===== src/rtl/ring_mod_multi_if.sv =====
// ring_mod_multi_if: start/ready request and registered result bus of ring_mod_multi.
interface ring_mod_multi_if #(
    parameter int IN_WIDTH  = 20,
    parameter int OUT_WIDTH = 16,
    parameter int CHANNELS  = 2
);
    logic [CHANNELS*IN_WIDTH-1:0]  i_Sample1;
    logic [CHANNELS*IN_WIDTH-1:0]  i_Sample2;
    logic [1:0]                    i_Mode;
    logic                          i_Start;
    logic [CHANNELS*OUT_WIDTH-1:0] o_Result;
    logic                          o_Ready;
    logic                          o_Valid;
    modport master (output i_Sample1, i_Sample2, i_Mode, i_Start, input o_Result, o_Ready, o_Valid);
    modport slave (input i_Sample1, i_Sample2, i_Mode, i_Start, output o_Result, o_Ready, o_Valid);
endinterface


===== src/rtl/ring_mod_multi.sv =====
// ring_mod_multi: multi-channel ring/AM/bypass/mix modulator sharing one multiplier,
// processing channels sequentially through CLAMP/MULT/SHIFT/SAT with symmetric saturation.
module ring_mod_multi #(
    parameter int IN_WIDTH  = 20,
    parameter int OUT_WIDTH = 16,
    parameter int CHANNELS  = 2,
    parameter int SHIFT     = 11,
    parameter int SAT       = 32767
) (
    input logic i_Clock,
    input logic i_Reset,
    ring_mod_multi_if.slave bus
);
    localparam int PW = 2*OUT_WIDTH + 2;
    localparam int KW = CHANNELS > 1 ? $clog2(CHANNELS) : 1;
    localparam logic signed [PW-1:0] SATW = PW'(SAT);
    localparam logic [2:0] ST_IDLE  = 3'd0;
    localparam logic [2:0] ST_CLAMP = 3'd1;
    localparam logic [2:0] ST_MULT  = 3'd2;
    localparam logic [2:0] ST_SHIFT = 3'd3;
    localparam logic [2:0] ST_SAT   = 3'd4;
    localparam logic [2:0] ST_DONE  = 3'd5;

    logic [2:0]                    state_q, state_d;
    logic [KW-1:0]                 k_q, k_d;
    logic [CHANNELS*IN_WIDTH-1:0]  s1_q, s1_d, s2_q, s2_d;
    logic [1:0]                    mode_q, mode_d;
    logic signed [PW-1:0]          a_q, a_d, b_q, b_d, acc_q, acc_d, aw, bw;
    logic [CHANNELS*OUT_WIDTH-1:0] rbuf_q, rbuf_d, res_q, res_d;
    logic                          ready_q, ready_d, valid_q, valid_d, last;

    function automatic logic signed [PW-1:0] clamp(input logic signed [PW-1:0] x);
        return x > SATW ? SATW : (x < -SATW ? -SATW : x);
    endfunction

    always_comb begin
        aw      = PW'($signed(s1_q[k_q*IN_WIDTH +: IN_WIDTH]));
        bw      = PW'($signed(s2_q[k_q*IN_WIDTH +: IN_WIDTH]));
        last    = k_q == KW'(CHANNELS-1);
        state_d = state_q;
        k_d     = k_q;
        s1_d    = s1_q;
        s2_d    = s2_q;
        mode_d  = mode_q;
        a_d     = a_q;
        b_d     = b_q;
        acc_d   = acc_q;
        rbuf_d  = rbuf_q;
        res_d   = res_q;
        ready_d = ready_q;
        valid_d = 1'b0;
        case (state_q)
            ST_IDLE: if (bus.i_Start) begin
                s1_d    = bus.i_Sample1;
                s2_d    = bus.i_Sample2;
                mode_d  = bus.i_Mode;
                ready_d = 1'b0;
                state_d = ST_CLAMP;
            end
            ST_CLAMP: begin
                a_d     = clamp(aw);
                b_d     = clamp(bw);
                state_d = ST_MULT;
            end
            ST_MULT: begin
                // AM offsets the modulator to the unipolar range 0..2*SAT
                acc_d   = mode_q == 2'd0 ? a_q * b_q :
                          mode_q == 2'd1 ? a_q * (b_q + SATW) :
                          mode_q == 2'd2 ? a_q : a_q + b_q;
                state_d = ST_SHIFT;
            end
            ST_SHIFT: begin
                acc_d   = acc_q >>> (mode_q == 2'd0 ? SHIFT : mode_q == 2'd1 ? SHIFT + 1 :
                                     mode_q == 2'd2 ? 0 : 1);
                state_d = ST_SAT;
            end
            ST_SAT: begin
                rbuf_d[k_q*OUT_WIDTH +: OUT_WIDTH] = OUT_WIDTH'(clamp(acc_q));
                k_d     = last ? '0 : k_q + 1'b1;
                state_d = last ? ST_DONE : ST_CLAMP;
            end
            ST_DONE: begin
                res_d   = rbuf_q;
                valid_d = 1'b1;
                ready_d = 1'b1;
                k_d     = '0;
                state_d = ST_IDLE;
            end
            default: state_d = ST_IDLE;
        endcase
    end

    always_ff @(posedge i_Clock or posedge i_Reset) begin
        if (i_Reset) begin
            state_q <= ST_IDLE;
            k_q     <= '0;
            s1_q    <= '0;
            s2_q    <= '0;
            mode_q  <= '0;
            a_q     <= '0;
            b_q     <= '0;
            acc_q   <= '0;
            rbuf_q  <= '0;
            res_q   <= '0;
            ready_q <= 1'b1;
            valid_q <= 1'b0;
        end else begin
            state_q <= state_d;
            k_q     <= k_d;
            s1_q    <= s1_d;
            s2_q    <= s2_d;
            mode_q  <= mode_d;
            a_q     <= a_d;
            b_q     <= b_d;
            acc_q   <= acc_d;
            rbuf_q  <= rbuf_d;
            res_q   <= res_d;
            ready_q <= ready_d;
            valid_q <= valid_d;
        end
    end

    assign bus.o_Result = res_q;
    assign bus.o_Ready  = ready_q;
    assign bus.o_Valid  = valid_q;
endmodule


===== src/flat_wrapper.sv =====
// flat-port wrapper written by rule: the top's interface ports become plain ports
module ring_mod_multi_flat 
#(
    parameter int IN_WIDTH  = 20,
    parameter int OUT_WIDTH = 16,
    parameter int CHANNELS  = 2,
    parameter int SHIFT     = 11,
    parameter int SAT       = 32767
)
  (i_Clock, i_Reset, bus_i_Sample1, bus_i_Sample2, bus_i_Mode, bus_i_Start, bus_o_Result, bus_o_Ready, bus_o_Valid);
  ring_mod_multi_if #(.IN_WIDTH(IN_WIDTH), .OUT_WIDTH(OUT_WIDTH), .CHANNELS(CHANNELS)) bus_i ();
  input logic i_Clock;
  input logic i_Reset;
  input wire logic [$bits(bus_i.i_Sample1)-1:0] bus_i_Sample1;
  input wire logic [$bits(bus_i.i_Sample2)-1:0] bus_i_Sample2;
  input wire logic [$bits(bus_i.i_Mode)-1:0] bus_i_Mode;
  input wire logic [$bits(bus_i.i_Start)-1:0] bus_i_Start;
  output wire logic [$bits(bus_i.o_Result)-1:0] bus_o_Result;
  output wire logic [$bits(bus_i.o_Ready)-1:0] bus_o_Ready;
  output wire logic [$bits(bus_i.o_Valid)-1:0] bus_o_Valid;
  assign bus_i.i_Sample1 = bus_i_Sample1;
  assign bus_i.i_Sample2 = bus_i_Sample2;
  assign bus_i.i_Mode = bus_i_Mode;
  assign bus_i.i_Start = bus_i_Start;
  assign bus_o_Result = bus_i.o_Result;
  assign bus_o_Ready = bus_i.o_Ready;
  assign bus_o_Valid = bus_i.o_Valid;
  ring_mod_multi #(.IN_WIDTH(IN_WIDTH), .OUT_WIDTH(OUT_WIDTH), .CHANNELS(CHANNELS), .SHIFT(SHIFT), .SAT(SAT)) u_core (.i_Clock(i_Clock), .i_Reset(i_Reset), .bus(bus_i));
endmodule

===== config.mk =====
export PLATFORM = asap7
export DESIGN_NAME = ring_mod_multi_flat
export DESIGN_NICKNAME = d
export VERILOG_FILES = /design/src/rtl/ring_mod_multi_if.sv /design/src/rtl/ring_mod_multi.sv /design/src/flat_wrapper.sv
export SDC_FILE = /design/constraint.sdc
export NUM_CORES = 2
export LEC_CHECK = 0
export ABC_AREA = 1
export BUFFER_PORTS_ARGS = -buffer_cell BUFx2_ASAP7_75t_R
export CORE_MARGIN = 2
export CORE_UTILIZATION = 65
export CORNER = TC
export CTS_CLUSTER_SIZE = 14
export DETAILED_ROUTE_END_ITERATION = 16
export GPL_TIMING_DRIVEN = 0
export HOLD_SLACK_MARGIN = 8.0
export PLACE_DENSITY = 0.86
export REMOVE_ABC_BUFFERS = 1
export SLEW_MARGIN = 20
export SYNTH_ARGS = -nofsm -noshare
export SYNTH_HDL_FRONTEND = slang
export SYNTH_SLANG_ARGS = --single-unit

===== constraint.sdc =====
# times in ps, capacitances in fF
create_clock -name i_Clock -period 1560 [get_ports i_Clock]
set_input_delay 234 -clock i_Clock [delete_from_list [all_inputs] [get_ports i_Clock]]
set_output_delay 234 -clock i_Clock [all_outputs]
set_load 10 [all_outputs]

==> qor.csv <==
metric,value,unit
status,completed,
via_count,42820,
multi_input_area,441.7,um2
synth_area,606.1,um2
seq_area,82.64,um2
initial_core_util,65.81,%
min_period_over_period,90.76,%
drt_iter0_markers,1181,
cts-root-buf,BUFx8,
port_buffers,118,
cts.sinks,218,
m2Wirelength,3451,um
grt_max_degree,49,
slowest_stage,FAx1,
async_flop_share,100.0,%
clock_path_buffers,3,
finalSetupViolations,0,
die_area,1193,um2
rsz0062_at_grt,no,
nFillCells,3994,
crit_buf_inv,9,
cts_resized,0,
final_layout_size_suffix_gt1_share,20.79,%
layout.cells.non_filler,5932,
yosysUniqueCellTypes,45,
num_rows,112,
grt_pass1_vias,41910,
maxSlewViolCount,0,
reg2reg_slack,144,ps
ys_seq_area_share,13.63,%
hold_buffers,0,
wl_m4,2502,um
insertion_delay,94,ps
period_needed,1416,ps
gp_congestion,0.6618,
syn_inst,5389,
utilization,69.77,%
diodes,0,
critPathRequiredTime,1629,ps
tightest_slew,253.8,ps
crit_family,adder cells,
cp_max_fo,16,
routed_wirelength,13880,um
vias_per_cell,7.219,
cap_violations,0,
wl_m3,7101,um
cts_setup_buffers,0,
drt-pass1-iter-count,7,
ant_nets,0,
max_freq,706.3,MHz
core,921.0,um2
grt_use_total,14.13,%
grt-ovfl-total,0,
ios,119,
die_h,34.54,um
max_slew_margin,20.68,%
dp_hpwl,12050,um
layout_commonest_cell,INVx1,
crit_path_end_kind,register,
critPathArrivalTime,1485,ps
synthFlopType,DFFASRHQNx1,
avgSynthCellArea,0.1125,um2
criticalPathCategory,register to register,
worstSetupStartpointType,register,
synth-seq-cells,218,
place_inst,5902,
nets,6479,
yosys_warnings,1,
cts_buffers,19,
worstHoldPathType,register to register,
drc_errors,0,
grt_pass1_wl,21830,um
die_x,34.54,um
htree_levels,1,
layout_common_cells,"INVx1 (1,472), FAx1 (744), NOR2x1 (720)",
critPathMaxStageDelay,119,ps
area_delta_synth_final,6.011,%
skew,11.55,ps
wire_per_inst,2.340,um
cts_tree,built,
hold_violations,0,
crit_top_cell,FAx1,
clkSlewWorstSetupHoldPaths,13,ps
[worst paths after layout]
check	from	endpoint	depth (start not counted)
worst max-delay path	u_core.b_q[4]	u_core.acc_q[33]	32
worst min-delay path	u_core.acc_q[26]	u_core.acc_q[26]	1
min in group asynchronous	i_Reset	u_core.rbuf_q[22]	2
worst min register to register	u_core.acc_q[26]	u_core.acc_q[26]	1
worst max register to register	u_core.b_q[4]	u_core.acc_q[33]	32
max in group asynchronous	i_Reset	u_core.s1_q[10]	5
[kinds of logic after synthesis]
family                   Yosys count  synth area share [%]
AND/OR/NAND/NOR                 1462                 21.58
flip-flops                       218                 13.63
AO/OA/AOI/OAI                    784                 13.86
adder cells (fa/ha/maj)          760                 25.40
XOR/XNOR                         454                 12.03
other                              1              0.007216
buffers and inverters           1710                 13.49
[flip-flops by register name (all words and copies together) (netlist names), 2 cells and up]
name                 flops
u_core.s2_q             40
u_core.state_q           3
u_core.acc_q            34
u_core.a_q              16
u_core.b_q              16
u_core.bus.o_Result     32
u_core.mode_q            2
u_core.rbuf_q           32
u_core.s1_q             40
[routing by layer]
layer | up-vias | share of wire (%) | GRT usage [%]
M1 | 14510 | - | -
M2 | 23790 | 25 | 28.86
M3 | 3923 | 51 | 30.37
M4 | 533 | 18 | 5.322
M5 | 50 | 5.4 | 4.195
M6 | 15 | 0.24 | 0.05106
M7 | - | 0.25 | 0.2561
[stage by stage]
stage                     hold slack [ps]  TNS, ps  worst slack, ps  instance area (um2)
after floorplan                     57.20        0            201.5                598.8
after global placement              60.49   -69.09           -38.96                615.6
after detailed placement            60.18        0            127.0                635.6
after CTS                           60.76        0            131.3                641.5
after global routing                64.30        0            104.7                642.6
final                               61.25        0            144.1                642.6
[cell type report]
type / instances / area share (%)
tie: 218 / 1.484
sequential: 218 / 12.86
clock buffer: 20 / 0.8917
tap: 281 / 1.275
inverter: 1483 / 10.13
multi-input combinational: 3460 / 68.74
timing repair buffer: 250 / 4.584
clock inverter: 2 / 0.03631
[cell usage after synthesis (29+ instances only)]
cell type / n / share of area [%]
OR3x1: 29 / 0.42
AND3x1: 112 / 1.6
AND2x2: 276 / 4.0
XOR2x2: 363 / 9.6
INVx1: 1476 / 11
OAI21x1: 106 / 2.0
DFFASRHQNx1: 218 / 14
FAx1: 744 / 25
OA21x2: 114 / 1.9
NAND2x1: 252 / 3.6
XNOR2x2: 83 / 2.2
AO21x1: 326 / 4.7
NOR2x1: 720 / 10
AOI21x1: 98 / 1.9
AOI22x1: 47 / 1.1
BUFx2: 220 / 2.6
Power is not shown: default switching activity piles up to over one toggle a cycle in this logic, so the estimate is an artifact.
